File: src/rtl/shift_pkg.sv
// Shared decode constants, FSM state and shift-mode encodings for the iterative shift unit.
package shift_pkg;

    localparam logic [5:0] FUNCT_SLL  = 6'h00;
    localparam logic [5:0] FUNCT_SRL  = 6'h02;
    localparam logic [5:0] FUNCT_SRA  = 6'h03;
    localparam logic [5:0] FUNCT_SLLV = 6'h04;
    localparam logic [5:0] FUNCT_SRLV = 6'h06;
    localparam logic [5:0] FUNCT_SRAV = 6'h07;

    typedef enum logic [1:0] {
        IDLE,
        SHIFT,
        DONE
    } state_t;

    typedef enum logic [1:0] {
        LEFT,
        RIGHT_LOG,
        RIGHT_ARITH
    } mode_t;

endpackage

File: src/rtl/shift_decode.sv
// Combinational R-type funct decoder: flags shift ops, picks the amount source and direction.
// Zero latency; no handshake, so it never stalls.
module shift_decode
    import shift_pkg::*;
(
    input  logic [5:0] i_funct,
    output logic       o_is_shift,
    output logic       o_uses_shamt,
    output mode_t      o_mode
);

    always_comb begin
        o_is_shift   = 1'b0;
        o_uses_shamt = 1'b0;
        o_mode       = LEFT;
        case (i_funct)
            FUNCT_SLL: begin
                o_is_shift   = 1'b1;
                o_uses_shamt = 1'b1;
                o_mode       = LEFT;
            end
            FUNCT_SRL: begin
                o_is_shift   = 1'b1;
                o_uses_shamt = 1'b1;
                o_mode       = RIGHT_LOG;
            end
            FUNCT_SRA: begin
                o_is_shift   = 1'b1;
                o_uses_shamt = 1'b1;
                o_mode       = RIGHT_ARITH;
            end
            FUNCT_SLLV: begin
                o_is_shift = 1'b1;
                o_mode     = LEFT;
            end
            FUNCT_SRLV: begin
                o_is_shift = 1'b1;
                o_mode     = RIGHT_LOG;
            end
            FUNCT_SRAV: begin
                o_is_shift = 1'b1;
                o_mode     = RIGHT_ARITH;
            end
            default: ;
        endcase
    end

endmodule

File: src/rtl/shift_unit_iter.sv
// Multi-cycle shifter: start/done handshake, shifts up to STEP bits per cycle.
// Latency ceil(n/STEP)+1 cycles (1 for n=0 or illegal); start is ignored while busy.
module shift_unit_iter
    import shift_pkg::*;
#(
    parameter  int WIDTH = 32,
    parameter  int STEP  = 1,
    localparam int AMT_W = $clog2(WIDTH)
) (
    input  logic             clk,
    input  logic             rst_n,
    input  logic             start,
    input  logic [5:0]       funct,
    input  logic [AMT_W-1:0] shamt,
    input  logic [WIDTH-1:0] rs_val,
    input  logic [WIDTH-1:0] rt_val,
    output logic             is_shift,
    output logic             uses_shamt,
    output logic             busy,
    output logic             done,
    output logic             illegal,
    output logic [WIDTH-1:0] result
);

    localparam logic [AMT_W:0] STEP_W = (AMT_W+1)'(STEP);

    logic             w_is_shift;
    logic             w_uses_shamt;
    mode_t            w_mode;
    logic [AMT_W-1:0] w_amt;
    logic [AMT_W-1:0] w_k;
    logic [WIDTH-1:0] w_fill;
    logic [WIDTH-1:0] w_shifted;
    logic             w_unused_rs;

    state_t           r_state,   w_state_nxt;
    logic [WIDTH-1:0] r_acc,     w_acc_nxt;
    logic [AMT_W-1:0] r_rem,     w_rem_nxt;
    mode_t            r_mode,    w_mode_nxt;
    logic             r_sign,    w_sign_nxt;
    logic             r_illegal, w_illegal_nxt;
    logic [WIDTH-1:0] r_result;

    shift_decode u_decode (
        .i_funct      (funct),
        .o_is_shift   (w_is_shift),
        .o_uses_shamt (w_uses_shamt),
        .o_mode       (w_mode)
    );

    assign w_amt       = w_uses_shamt ? shamt : rs_val[AMT_W-1:0];
    assign w_unused_rs = ^rs_val[WIDTH-1:AMT_W];

    // Clamp the per-cycle step to what is left so the last cycle lands exactly on zero.
    assign w_k = ({1'b0, r_rem} > STEP_W) ? STEP_W[AMT_W-1:0] : r_rem;

    // Arithmetic fill uses the sign captured at start, not the current acc MSB.
    assign w_fill = (r_mode == RIGHT_ARITH && r_sign) ? ~({WIDTH{1'b1}} >> w_k) : '0;
    assign w_shifted = (r_mode == LEFT) ? (r_acc << w_k) : ((r_acc >> w_k) | w_fill);

    always_comb begin
        w_state_nxt   = r_state;
        w_acc_nxt     = r_acc;
        w_rem_nxt     = r_rem;
        w_mode_nxt    = r_mode;
        w_sign_nxt    = r_sign;
        w_illegal_nxt = r_illegal;
        case (r_state)
            IDLE: begin
                if (start) begin
                    if (w_is_shift) begin
                        w_acc_nxt     = rt_val;
                        w_rem_nxt     = w_amt;
                        w_mode_nxt    = w_mode;
                        w_sign_nxt    = rt_val[WIDTH-1];
                        w_illegal_nxt = 1'b0;
                        w_state_nxt   = (w_amt != '0) ? SHIFT : DONE;
                    end else begin
                        w_acc_nxt     = '0;
                        w_rem_nxt     = '0;
                        w_illegal_nxt = 1'b1;
                        w_state_nxt   = DONE;
                    end
                end
            end
            SHIFT: begin
                w_acc_nxt = w_shifted;
                w_rem_nxt = r_rem - w_k;
                if (r_rem == w_k) begin
                    w_state_nxt = DONE;
                end
            end
            DONE: begin
                w_state_nxt = IDLE;
            end
            default: begin
                w_state_nxt = IDLE;
            end
        endcase
    end

    always_ff @(posedge clk or negedge rst_n) begin
        if (!rst_n) begin
            r_state   <= IDLE;
            r_acc     <= '0;
            r_rem     <= '0;
            r_mode    <= LEFT;
            r_sign    <= 1'b0;
            r_illegal <= 1'b0;
            r_result  <= '0;
        end else begin
            r_state   <= w_state_nxt;
            r_acc     <= w_acc_nxt;
            r_rem     <= w_rem_nxt;
            r_mode    <= w_mode_nxt;
            r_sign    <= w_sign_nxt;
            r_illegal <= w_illegal_nxt;
            // Result is captured on entry to DONE so it is valid alongside the done pulse.
            if (w_state_nxt == DONE) begin
                r_result <= w_acc_nxt;
            end
        end
    end

    assign is_shift   = w_is_shift;
    assign uses_shamt = w_uses_shamt;
    assign busy       = (r_state != IDLE);
    assign done       = (r_state == DONE);
    assign illegal    = (r_state == DONE) && r_illegal;
    assign result     = r_result;

endmodule

File: config.mk
export PLATFORM = ihp-sg13g2
export DESIGN_NAME = shift_unit_iter
export DESIGN_NICKNAME = d
export VERILOG_FILES = /design/src/rtl/shift_pkg.sv /design/src/rtl/shift_decode.sv /design/src/rtl/shift_unit_iter.sv
export SDC_FILE = /design/constraint.sdc
export NUM_CORES = 1
export LEC_CHECK = 0
export BUFFER_PORTS_ARGS = -buffer_cell sg13g2_buf_2
export CAP_MARGIN = 20
export CORE_ASPECT_RATIO = 0.8
export CORE_UTILIZATION = 53
export DETAILED_ROUTE_END_ITERATION = 10
export PLACE_DENSITY = 0.78
export REMOVE_ABC_BUFFERS = 1
export SLEW_MARGIN = 20
export SYNTH_ARGS = -nofsm -noshare
export SYNTH_HDL_FRONTEND = slang
export SYNTH_SLANG_ARGS = --single-unit
File: constraint.sdc
create_clock -name clk -period 1.4 [get_ports clk]
set_input_delay 0.21 -clock clk [delete_from_list [all_inputs] [get_ports clk]]
set_output_delay 0.21 -clock clk [all_outputs]
set_load 0.05 [all_outputs]
After elaboration in Yosys (flattened, before gate mapping)
Index checks and enable logic that the tools add are counted.
{"block": "classes", "bitwise": 2, "eq_ne": 11, "n_shift": 3, "addsub": 1, "n_reduce_logical": 15, "n_mux": 19, "order_cmp": 1}
{"op": "$mux W32", "n": 4}
{"op": "$pmux W32 S2", "n": 1}
{"op": "$not A32 Y32", "n": 1}
{"op": "$or A32 B32 Y32", "n": 1}
{"op": "$shl A32 B5 Y32", "n": 1}
{"op": "$shr A32 B5 Y32", "n": 1}
{"op": "$shr A32 B5 Y32 const A", "n": 1}
{"op": "$mux W5", "n": 4}
{"op": "$eq A6 B3 Y1 const B", "n": 3}
{"op": "$eq A6 B2 Y1 const B", "n": 2}
{"op": "$pmux W5 S2", "n": 1}
{"op": "$mux W2", "n": 4}
{"op": "$pmux W2 S2", "n": 2}
{"op": "$eq A2 B2 Y1 const B", "n": 3}
{"op": "$logic_not A6 Y1", "n": 1}
{"op": "$reduce_or A6 Y1", "n": 1}
{"op": "$eq A5 B5 Y1", "n": 1}
{"op": "$gt A5 B1 Y1 const B", "n": 1}
{"op": "$reduce_bool A5 Y1", "n": 1}
{"op": "$sub A5 B5 Y5", "n": 1}
{"op": "$logic_not A2 Y1", "n": 2}
{"op": "$reduce_and A2 Y1", "n": 2}
{"op": "$reduce_bool A2 Y1", "n": 2}
{"op": "$reduce_or A2 Y1", "n": 2}
{"op": "6 further kinds", "n": 9}
{"block": "totals", "word_cells": 59, "ff_bits": 75, "inputBits": 78, "out_inout_bits": 37}

Longest topological paths before layout
Gate-level depths: netlist (run 1).
{"block": "logic_depth", "depth_word": 10, "mapped_depth": 7, "mapped_depth_nobuf": 5}

By module
Synthesis (run 1) repeated with hierarchy kept, for this count alone.
{"block": "unflattened", "cells_unflattened": 331, "hier_area_um2": 6857.2}
{"mod": "shift_unit_iter", "instances": 1, "seq_area_each_um2": 3674.2, "cells_per_inst": 323, "area_each_um2": 6752.0}
{"mod": "shift_decode", "instances": 1, "seq_area_each_um2": 0.0, "cells_per_inst": 8, "area_each_um2": 105.2}

Worst setup path after synthesis (run 1)
OpenSTA, ideal clock, no wires.
{"block": "synth_timing", "path_kind": "in2reg", "start": "input port funct[3]", "end": "register r_rem[0]", "t_required_ps": 1279, "setup_slack_ps": -217, "path_stages": 5, "setup_ps": 121, "t_arrival_ps": 1496, "path_buffers": 0, "cell_sequence": "or3_1 -> nor3_1 -> mux2_1 -> a221oi_1 -> inv_1"}
{"block": "synth_via", "elab_chain_cells": 7, "elab_cells_between_ends": 14, "cone_classes": "5 x eq/ne; 6 x mux; 3 x reduce/logical"}
{"item": "start, declared", "line": "shift_unit_iter.sv:13", "text": "input logic [5:0] funct,"}
{"item": "$eq A6 B2 Y1 / $logic_not A6 Y1 (equally long branches)", "line": "shift_decode.sv:16", "text": "case (i_funct)"}
{"item": "$reduce_or A3 Y1 (no source line) (*)"}
{"item": "$mux W1 (*)", "line": "shift_decode.sv:16"}
{"item": "net uses_shamt", "line": "shift_unit_iter.sv:18", "text": "output logic uses_shamt,"}
{"item": "$mux W5 (*)", "line": "shift_unit_iter.sv:51", "text": "assign w_amt = w_uses_shamt ? shamt : rs_val[AMT_W-1:0];"}
{"item": "$mux W5 (*)", "line": "shift_unit_iter.sv:71", "text": "if (w_is_shift) begin"}
{"item": "$mux W5 (*)", "line": "shift_unit_iter.sv:70", "text": "if (start) begin"}
{"item": "$pmux W5 S2 (*)", "line": "shift_unit_iter.sv:68", "text": "case (r_state)"}
{"item": "end signal, assigned", "line": "shift_unit_iter.sv:114", "text": "r_rem <= w_rem_nxt;"}
{"item": "end, declared", "line": "shift_unit_iter.sv:38", "text": "logic [AMT_W-1:0] r_rem, w_rem_nxt;"}
The timed path passes the listed nets; every way through them passes the cells marked *. The select of a mux whose other input is x is not followed.
A chain may end at the register's enable or synchronous reset.

Worst setup path after layout (run 1)
{"block": "layout_timing", "start": "register r_state[1]", "end": "register r_result[24], in the netlist result[24]"}
{"block": "layout_via", "elab_cells_between_ends": 7, "cone_classes": "2 x eq/ne; 4 x mux; 1 x reduce/logical"}
{"item": "start, declared", "line": "shift_unit_iter.sv:36", "text": "state_t r_state, w_state_nxt;"}
{"item": "start signal, assigned", "line": "shift_unit_iter.sv:112", "text": "r_state <= w_state_nxt;"}
{"item": "$eq A2 B1 Y1 / $logic_not A2 Y1 (equally long branches)", "line": "shift_unit_iter.sv:68"}
{"item": "$pmux W32 S2 (*)", "line": "shift_unit_iter.sv:68"}
{"item": "net w_acc_nxt[24]", "line": "shift_unit_iter.sv:37", "text": "logic [WIDTH-1:0] r_acc, w_acc_nxt;"}
{"item": "end signal, assigned", "line": "shift_unit_iter.sv:120", "text": "r_result <= w_acc_nxt;"}
{"item": "end, declared", "line": "shift_unit_iter.sv:42", "text": "logic [WIDTH-1:0] r_result;"}
The timed path passes the listed nets; every way through them passes the cells marked *.

==> key figures, run 1 <==
Yosys
  – Cell types with the largest area share after synthesis: sg13g2_dfrbpq_1 (53%), sg13g2_mux2_1 (18%), sg13g2_nand2_1 (7.1%), sg13g2_nand2b_1 (4.6%), sg13g2_nand3_1 (4.5%)
  – Mean cell area of the mapped netlist: 19.10 sq um
  – Yosys warning count: 1
  – Ranking of synthesized cells by instance count: sg13g2_dfrbpq_1 (75), sg13g2_mux2_1 (69), sg13g2_nand2_1 (67), sg13g2_nand2b_1 (35), sg13g2_nand3_1 (34)
  – Post-synthesis register bit count: 75
  – Area share of the largest cell type after synthesis: 53.28%
  – Library cell with the largest summed area after synthesis: sg13g2_dfrbpq_1
  – Dominant cell by count in the synthesized netlist: sg13g2_dfrbpq_1
  – Share of synthesized area occupied by flip-flops and latches: 53.28%
  – Post-synthesis instance total: 361
  – Count of distinct cell types in the synthesized netlist: 27
  – Area of the mapped netlist: 6897 sq um
  – Main synth FF type: sg13g2_dfrbpq_1

Global routing
  – Total routing usage reported by global routing: 8.332%
  – Pin count of the biggest net entering global routing: 17
  – Global-route wire length before repair: 21.03 mm
  – Initial antenna violation count: 0
  – Remaining Overflow, GRT: 0
  – Via count of the first global-routing pass: 3318

Floorplan
  – Vert. Die Dim: 137.0 um
  – Initial Utilization: 55.17%
  – Tapcells inserted: 0
  – Die extent in x: 162.5 um
  – Core ar.: 12500 sq um
  – Ports placed on the boundary: 115
  – DIE AREA: 22270 sq um
  – Site Rows: 26

Timing
  – Final max-slew violation count: 0
  – Hold_ws: 0.06634 ns
  – Actual slew at the worst max-slew pin: 0.2427 ns
  – Setup total negative slack: 0 ns
  – Time the worst path needs with I/O delays and setup: 1.284 ns
  – Worst clock skew on the final layout: 0.004270 ns
  – Max-fanout violation count: 1
  – Endpoints failing hold: 0
  – Final worst path period share: 91.71%
  – Max-Slew Margin vs Limit: 90.32%
  – Maximum frequency from static timing analysis: 778.8 MHz
  – Final setup fails: 0

Setup path
  – Crit path cell chain: or2_1 -> nor4_1 -> buf_4 -> buf_8 -> nand2_1 -> nand3_1 -> mux2_1
  – Startpoint kind of the worst setup timing path: flip-flop
  – Crit. Startpoint: r_state[1]$_DFF_PN0_
  – CP max stage cell: sg13g2_dfrbpq_1
  – CP max FO: 8
  – Kind of critical path: reg2reg
  – Largest stage delay on the critical path: 0.24 ns
  – Required arrival time at the worst endpoint: 1.61 ns
  – Kind of end point of the critical path: flip-flop
  – CP arrival: 1.50 ns
  – Worst reg2reg startpoint: r_state[1]$_DFF_PN0_

Route
  – Vias post-DR: 3017
  – Number of vias per cell after detailed routing: 6.010
  – Number of DRC violations after detailed-routing iteration 0: 182
  – Drt pass-1 iters: 4
  – Wire length per cell after detailed routing: 26.11 um
  – Number of antenna-violating nets in the routed design: 0
  – Number of design rule violations left after detail routing: 0
  – Routed wire length: 13.11 mm

Outcome
  – Violations in the final reports: fanout limit
  – Result of the run: finished, violations left

Placed design
  – HPWL reported at the end of detailed placement: 10.44 mm
  – Input/output buffers: 87
  – Final weighted congestion in routability-driven placement: 0.5165
  – Placed Cells incl. Taps: 479
  – Post-placement cell area: 7963 sq um

Min path
  – Worst min-delay path category: in2async

Clock network
  – Clock buffers created by TritonCTS: 17
  – Clock sink count: 75
  – Clock buffer depth: 2
  – CTS tree: built
  – Clock root cell: sg13g2_buf_4
  – Hold buffer count at cts: 0
  – Worst-Skew Late Latency: 0.34 ns
  – Clk slew on worst S/H paths: 0.03 ns
  – Deepest level of the CTS H-tree: 4

Power and ir drop
  – Pwr Density: 669.0 nW/um^2
  – Maximum ir drop on the vdd rail: 10240 uV
  – Static leakage: 317.0 nW

Run
  – Max-cap violations: 0

Final layout
  – Filler cell count: 594
  – Layout cell share with drive strength beyond 1: 26.49%
  – Area growth, synth to finish: 21.78%
  – Inserted Diodes: 0
  – Final std cells w/o fill: 502
  – End-of-flow core utilization: 67.18%
  – Total Nets Final: 577
  – Area of the multi-input gates: 2943 sq um
  – Total non-filler cell area in the finished layout: 8399 sq um
  – Total area of sequential cells: 3674 sq um
==> critical path: cells and delay by family (launching register included) <==
family	cells	cell delay (ns)
DFF	1	0.24
and+or+nand+nor	4	0.50
muxes	1	0.11
buffers and inverters	2	0.31
==> layer usage <==
| metal | vias up | track usage (%) | part of all wire [%] | wire length, um |
|---|---|---|---|---|
| Metal4 | 0 | 0 | 2.7 | 350 |
| Metal2 | 1368 | 20.09 | 51 | 6732 |
| Metal3 | 60 | 13.82 | 46 | 6025 |
| Metal1 | 1589 | - | - | - |
| Metal5 | - | 0 | 0 | 0 |
==> report_power, final <==
group | switching, mW | internal (mW) | total, mW
sequential | 0.0763 | 3.13 | 3.21
clock | 0.558 | 0.871 | 1.43
combinational | 0.479 | 0.501 | 0.980
==> stage by stage <==
step | setup slack [ns] | power [mW]
2_1_floorplan | -1.101 | 3.918
3_3_place_gp | 0.06483 | 4.193
3_5_place_dp | 0.01107 | 4.215
4_1_cts | 0.03258 | 5.643
5_1_grt | -0.002836 | 5.809
6_report | 0.1160 | 5.619
==> flip-flops by register name, indices dropped and copies added (netlist names) <==
signal,cells
r_acc,32
r_illegal,1
r_mode,2
r_rem,5
r_sign,1
r_state,2
result,32
==> final cells by class <==
type                       count  share of cell area [%]
multi-input combinational    261                   35.04
timing repair buffer         135                   15.64
sequential                    75                   43.75
inverter                       9                  0.5833
clock inverter                 5                  0.3240
clock buffer                  17                   4.666
==> cells by family after synthesis <==
family / count (synthesis) / share of synthesized area (%)
mux: 70 / 18.44
compound gates: 22 / 3.339
simple gates: 169 / 20.89
buf+inv: 25 / 4.052
flops: 75 / 53.28
==> path summary, 6_finish.rpt <==
kind / end / slack [ns] / cells after the start
setup reg to reg: result[24]$_DFFE_PN0P_ / 0.12 / 7
min in group clk: r_sign$_DFFE_PN0P_ / 0.07 / 3
max in group asynchronous: result[5]$_DFFE_PN0P_ / 0.85 / 3
hold reg to reg: r_illegal$_DFFE_PN0P_ / 0.31 / 2
hold / removal: r_acc[22]$_DFF_PN0_ / 0.07 / 1
setup / recovery: result[24]$_DFFE_PN0P_ / 0.12 / 7
==> cells in the final DEF, fill, tap and decap left out, types with 3 or more instances in the layout <==
cell | netlist | routed
sg13g2_buf_4 | 1 | 4
sg13g2_nor2b_1 | 5 | 5
sg13g2_mux2_1 | 69 | 69
sg13g2_nand2_1 | 67 | 67
sg13g2_nand3_1 | 34 | 34
sg13g2_dfrbpq_1 | 75 | 75
sg13g2_nor4_1 | 3 | 3
sg13g2_buf_2 | 5 | 100
sg13g2_a21oi_1 | 4 | 4
sg13g2_buf_1 | 4 | 24
sg13g2_or2_1 | 3 | 3
sg13g2_nor3_1 | 5 | 5
sg13g2_o21ai_1 | 9 | 9
sg13g2_inv_1 | 9 | 14
sg13g2_nand3b_1 | 4 | 4
sg13g2_nor2_1 | 7 | 7
sg13g2_nand2b_1 | 35 | 35
sg13g2_a22oi_1 | 5 | 5
sg13g2_buf_8 | 6 | 24
==> repair_timing <==
item                                   4_1_cts  5_1_grt
resized for setup                            0        3
setup endpoints to repair                    0       29
endpoints found under the hold margin        0        0
setup buffers                                0        1
No activity file was read; power rests on OpenSTA's default activity.
==> inputs of run 2 (changes only) <==
--- a/config.mk
+++ b/config.mk
@@ -8,9 +8,10 @@
 export BUFFER_PORTS_ARGS = -buffer_cell sg13g2_buf_2
 export CAP_MARGIN = 20
 export CORE_ASPECT_RATIO = 0.8
-export CORE_UTILIZATION = 53
+export CORE_UTILIZATION = 45
 export DETAILED_ROUTE_END_ITERATION = 10
-export PLACE_DENSITY = 0.78
+export PLACE_DENSITY = 0.67
+export RECOVER_POWER = 25
 export REMOVE_ABC_BUFFERS = 1
 export SLEW_MARGIN = 20
 export SYNTH_ARGS = -nofsm -noshare
==> key figures, run 2 (same netlist as run 1, synthesis figures left out) <==
Setup path
  – Worst-case reg-to-reg path depth: 8
  – Kind of critical path: reg2reg
  – Required arrival time at the worst endpoint: 1.61 ns
  – CP max FO: 8
  – CP arrival: 1.49 ns
  – Startpoint kind of the worst setup timing path: flip-flop
  – Kind of end point of the critical path: flip-flop

Timing
  – Final max-slew violation count: 0
  – Unrepaired setup endpoints after global routing: false
  – Time the worst path needs with I/O delays and setup: 1.277 ns
  – Final worst path period share: 91.23%
  – Worst clock skew on the final layout: 0.004097 ns
  – Final setup fails: 0
  – Setup total negative slack: 0 ns
  – Max-Slew Margin vs Limit: 90.64%
  – Maximum frequency from static timing analysis: 782.9 MHz
  – Endpoints failing hold: 0
  – Max-fanout violation count: 1
  – Actual slew at the worst max-slew pin: 0.2348 ns

Final layout
  – Total non-filler cell area in the finished layout: 8444 sq um
  – Layout cell share with drive strength beyond 1: 26.07%
  – Final std cells w/o fill: 514
  – Total area of sequential cells: 3680 sq um
  – Area growth, synth to finish: 22.44%
  – Most frequent cells in the layout: sg13g2_buf_2 (100), sg13g2_dfrbpq_1 (72), sg13g2_mux2_1 (69)
  – Most common cell after layout, fill and taps aside: sg13g2_buf_2
  – Area of the multi-input gates: 2954 sq um
  – Total Nets Final: 589
  – Filler cell count: 776
  – Inserted Diodes: 0

Route
  – Number of vias per cell after detailed routing: 5.862
  – Wire length per cell after detailed routing: 26.51 um
  – Number of design rule violations left after detail routing: 0
  – Number of antenna-violating nets in the routed design: 0
  – Vias post-DR: 3013
  – Number of DRC violations after detailed-routing iteration 0: 152
  – Routed wire length: 13.63 mm
  – Drt pass-1 iters: 4

Placed design
  – Post-placement cell area: 7947 sq um
  – Placed Cells incl. Taps: 485
  – Input/output buffers: 87
  – HPWL reported at the end of detailed placement: 10.60 mm
  – Final weighted congestion in routability-driven placement: 0.4891

Power and ir drop
  – Maximum ir drop on the vdd rail: 4379 uV
  – Pwr Density: 666.0 nW/um^2
  – Static leakage: 436.7 nW
  – Post-layout total power: 5.623 mW

Outcome
  – Violations in the final reports: fanout limit
  – Result of the run: finished, violations left

Global routing
  – Initial antenna violation count: 0
  – Global-route wire length before repair: 21.27 mm
  – Via count of the first global-routing pass: 3233
  – Remaining Overflow, GRT: 0
  – Pin count of the biggest net entering global routing: 17
  – Total routing usage reported by global routing: 7.335%

Floorplan
  – Die extent in x: 173.4 um
  – Tapcells inserted: 0
  – Vert. Die Dim: 145.7 um
  – Ports placed on the boundary: 115
  – Initial Utilization: 47.30%
  – DIE AREA: 25270 sq um
  – Core ar.: 14580 sq um
  – Site Rows: 28

Clock network
  – Clock buffers created by TritonCTS: 17
  – Deepest level of the CTS H-tree: 4
  – Clk slew on worst S/H paths: 0.03 ns
  – CTS tree: built
  – Worst-Skew Late Latency: 0.33 ns
  – Clock buffer depth: 2
  – Clock root cell: sg13g2_buf_4
  – Clock sink count: 75
  – Hold buffer count at cts: 0

Min path
  – Cell count of the worst hold path: 3
  – Worst min-delay path category: in2reg

Run
  – Max-cap violations: 0
==> run 2: cell count changes in the layout (fill, tap and decap cells not counted) <==
cell             delta
sg13g2_dfrbpq_2     +3
sg13g2_buf_8        -4
sg13g2_buf_4        +1
sg13g2_buf_1       +15
sg13g2_dfrbpq_1     -3
sg13g2_nor4_1       -1
sg13g2_nor4_2       +1
==> run 2: cell type report <==
type / count / area share [%]
multi-input combinational: 261 / 34.98
clock buffer: 17 / 4.641
inverter: 9 / 0.5801
sequential: 75 / 43.58
timing repair buffer: 147 / 15.90
clock inverter: 5 / 0.3223
==> run 2: layer usage <==
| metal | vias up | GRT usage, % | routed length (um) |
|---|---|---|---|
| Metal5 | - | 0 | 1 |
| Metal4 | 2 | 0.1793 | 204 |
| Metal3 | 30 | 12.19 | 6240 |
| Metal2 | 1372 | 17.59 | 7179 |
| Metal1 | 1609 | - | - |
==> run 2: timing repair <==
item / CTS / global route
setup endpoints to repair: 18 / 40
pin swaps: 1 / 2
gates resized for setup: 0 / 9
gates cloned: 0 / 0
setup buffers: 2 / 5
==> run 2: path summary, 6_finish.rpt <==
check                                          to                  start  slack, ns
max                         result[9]$_DFFE_PN0P_   r_state[0]$_DFF_PN0_       0.12
min                         r_mode[0]$_DFFE_PN0P_               funct[1]       0.08
min in group asynchronous  result[20]$_DFFE_PN0P_                  rst_n       0.20
max reg2reg                 result[9]$_DFFE_PN0P_   r_state[0]$_DFF_PN0_       0.12
max in group asynchronous   result[9]$_DFFE_PN0P_                  rst_n       0.65
min reg2reg                 r_illegal$_DFFE_PN0P_  r_illegal$_DFFE_PN0P_       0.29
==> run 2: where the power goes <==
part           internal [mW]  total (mW)  switching (mW)
Combinational          0.495       0.981           0.486
Clock                  0.870        1.44           0.565
Sequential              3.13        3.21          0.0737
Total                   4.50        5.62            1.12
==> run 2: critical path, cell delays in order, from the launching register on <==
cell,delay (ns)
sg13g2_dfrbpq_2,0.21
sg13g2_nor2b_1,0.09
sg13g2_a221oi_1,0.16
sg13g2_buf_2,0.14
sg13g2_buf_2,0.10
sg13g2_buf_2,0.12
sg13g2_nand2b_1,0.09
sg13g2_nand3_1,0.11
sg13g2_mux2_1,0.14
==> run 2: stage by stage <==
stage | setup WS, ns | hold slack (ns) | util, %
6_report | 0.1228 | 0.08122 | 57.91
5_1_grt | 0.009623 | 0.06923 | 57.91
4_1_cts | 0.005539 | 0.07497 | 57.49
3_5_place_dp | -0.09046 | 0.2868 | 54.50
3_3_place_gp | -0.08852 | 0.2798 | 54.50
2_1_floorplan | -1.101 | 0.2691 | -
==> inputs of run 3 (changes only) <==
--- a/config.mk
+++ b/config.mk
@@ -12,7 +12,6 @@
 export DETAILED_ROUTE_END_ITERATION = 10
 export PLACE_DENSITY = 0.67
 export RECOVER_POWER = 25
-export REMOVE_ABC_BUFFERS = 1
 export SLEW_MARGIN = 20
 export SYNTH_ARGS = -nofsm -noshare
 export SYNTH_HDL_FRONTEND = slang
==> key figures, run 3 (same netlist as run 1, synthesis figures left out) <==
Placed design
  – Placed Cells incl. Taps: 485
  – HPWL reported at the end of detailed placement: 10.56 mm
  – Post-placement cell area: 7942 sq um
  – Final weighted congestion in routability-driven placement: 0.5023
  – Input/output buffers: 87
  – Pre-CTS worst setup slack: -0.02051 ns

Route
  – Number of DRC violations after detailed-routing iteration 0: 151
  – Number of vias per cell after detailed routing: 5.841
  – Routed wire length: 13.50 mm
  – Number of design rule violations left after detail routing: 0
  – Drt pass-1 iters: 4
  – Number of antenna-violating nets in the routed design: 0
  – Wire length per cell after detailed routing: 26.57 um
  – Vias post-DR: 2967

Timing
  – Final worst path period share: 92.63%
  – Worst clock skew on the final layout: 0.008005 ns
  – Actual slew at the worst max-slew pin: 0.2434 ns
  – Hold_ws: 0.07880 ns
  – Endpoints failing hold: 0
  – Time the worst path needs with I/O delays and setup: 1.297 ns
  – Unrepaired setup endpoints after global routing: false
  – Final max-slew violation count: 0
  – Maximum frequency from static timing analysis: 771.1 MHz
  – Max-fanout violation count: 1
  – Max-Slew Margin vs Limit: 90.29%
  – Final setup fails: 0
  – Post-route setup slack: 0.1032 ns

Floorplan
  – Initial Utilization: 47.30%
  – Site Rows: 28
  – Ports placed on the boundary: 115
  – Tapcells inserted: 0
  – DIE AREA: 25270 sq um
  – Die extent in x: 173.4 um
  – Core ar.: 14580 sq um
  – Vert. Die Dim: 145.7 um

Final layout
  – Inserted Diodes: 0
  – Total non-filler cell area in the finished layout: 8384 sq um
  – Most common cell after layout, fill and taps aside: sg13g2_buf_2
  – Area of the multi-input gates: 2954 sq um
  – Total area of sequential cells: 3676 sq um
  – Most frequent cells in the layout: sg13g2_buf_2 (96), sg13g2_dfrbpq_1 (74), sg13g2_mux2_1 (69)
  – Total Nets Final: 583
  – Final std cells w/o fill: 508
  – End-of-flow core utilization: 57.50%
  – Filler cell count: 821
  – Layout cell share with drive strength beyond 1: 25.39%
  – Area growth, synth to finish: 21.57%

Power and ir drop
  – Pwr Density: 670.8 nW/um^2
  – Static leakage: 434.0 nW
  – Maximum ir drop on the vdd rail: 7110 uV

Run
  – Max-cap violations: 0

Setup path
  – Kind of critical path: reg2reg
  – Crit path cell chain: nor4_2 -> a21oi_2 -> buf_8 -> buf_1 -> nand2_1 -> nand3_1 -> mux2_1
  – WP buf/inv: 2
  – Largest stage delay on the critical path: 0.26 ns
  – CP max stage cell: sg13g2_nor4_2
  – CP max FO: 8
  – Required arrival time at the worst endpoint: 1.62 ns
  – Startpoint kind of the worst setup timing path: flip-flop
  – Delay-heaviest family, CP: simple AND/OR/NAND/NOR gates
  – CP arrival: 1.52 ns
  – Kind of end point of the critical path: flip-flop

Clock network
  – Clock root cell: sg13g2_buf_4
  – Clock sink count: 75
  – Worst-Skew Late Latency: 0.34 ns
  – Clk slew on worst S/H paths: 0.03 ns
  – CTS tree: built
  – Clock buffer depth: 2
  – Deepest level of the CTS H-tree: 4
  – Clock buffers created by TritonCTS: 17

Global routing
  – Total routing usage reported by global routing: 7.471%
  – Remaining Overflow, GRT: 0
  – Global-route wire length before repair: 21.52 mm
  – Pin count of the biggest net entering global routing: 17
  – Via count of the first global-routing pass: 3220
  – Initial antenna violation count: 0

Yosys
  – Synthesized Nets: 439

Min path
  – Worst min-delay path category: in2reg

Outcome
  – Result of the run: finished, violations left
  – Violations in the final reports: fanout limit
==> run 3: repair_timing <==
| item | 4_1_cts | 5_1_grt |
|---|---|---|
| setup endpoints to repair | 0 | 26 |
| gates resized for setup | 0 | 5 |
| setup buffers | 0 | 1 |
| hold buffers | 0 | 0 |
==> run 3: final timing paths <==
| kind | start | end | slack (ns) | depth (start not counted) |
|---|---|---|---|---|
| setup / recovery | r_rem[4]$_DFFE_PN0P_ | result[20]$_DFFE_PN0P_ | 0.10 | 7 |
| hold / removal | rt_val[27] | r_acc[27]$_DFF_PN0_ | 0.08 | 3 |
| setup reg to reg | r_rem[4]$_DFFE_PN0P_ | result[20]$_DFFE_PN0P_ | 0.10 | 7 |
| hold reg to reg | r_illegal$_DFFE_PN0P_ | r_illegal$_DFFE_PN0P_ | 0.29 | 2 |
| max in group asynchronous | rst_n | r_state[1]$_DFF_PN0_ | 0.65 | 3 |
| min in group asynchronous | rst_n | result[16]$_DFFE_PN0P_ | 0.18 | 1 |
==> run 3: routing by layer <==
metal	global-route usage, %	wire (um)	share of wire, %
Metal2	17.89	7102	53
Metal3	12.57	6223	46
Metal4	0	152	1.1
Metal5	0	18	0.13
==> run 3: cell type report <==
class	instances	area share [%]
clock inverter	5	0.3246
clock buffer	17	4.674
multi-input combinational	261	35.23
inverter	9	0.6059
timing repair buffer	141	15.32
sequential	75	43.84
==> run 3: power by group <==
part	total [mW]	internal, mW	switching [mW]
combinational	0.975	0.496	0.478
sequential	3.21	3.13	0.0772
clock	1.44	0.871	0.568
==> run 3: through the flow <==
| step | power (mW) | TNS, ns |
|---|---|---|
| floorplan | 3.901 | 0 |
| global placement | 4.196 | 0 |
| detailed placement | 4.213 | -0.05419 |
| CTS | 5.658 | 0 |
| global route | 5.833 | 0 |
| finish | 5.624 | 0 |
==> run 3: tightest hold or removal path, stage by stage <==
cell and delay (ns):
sg13g2_buf_2 0.05, sg13g2_nand2_1 0.04, sg13g2_nand3_1 0.05
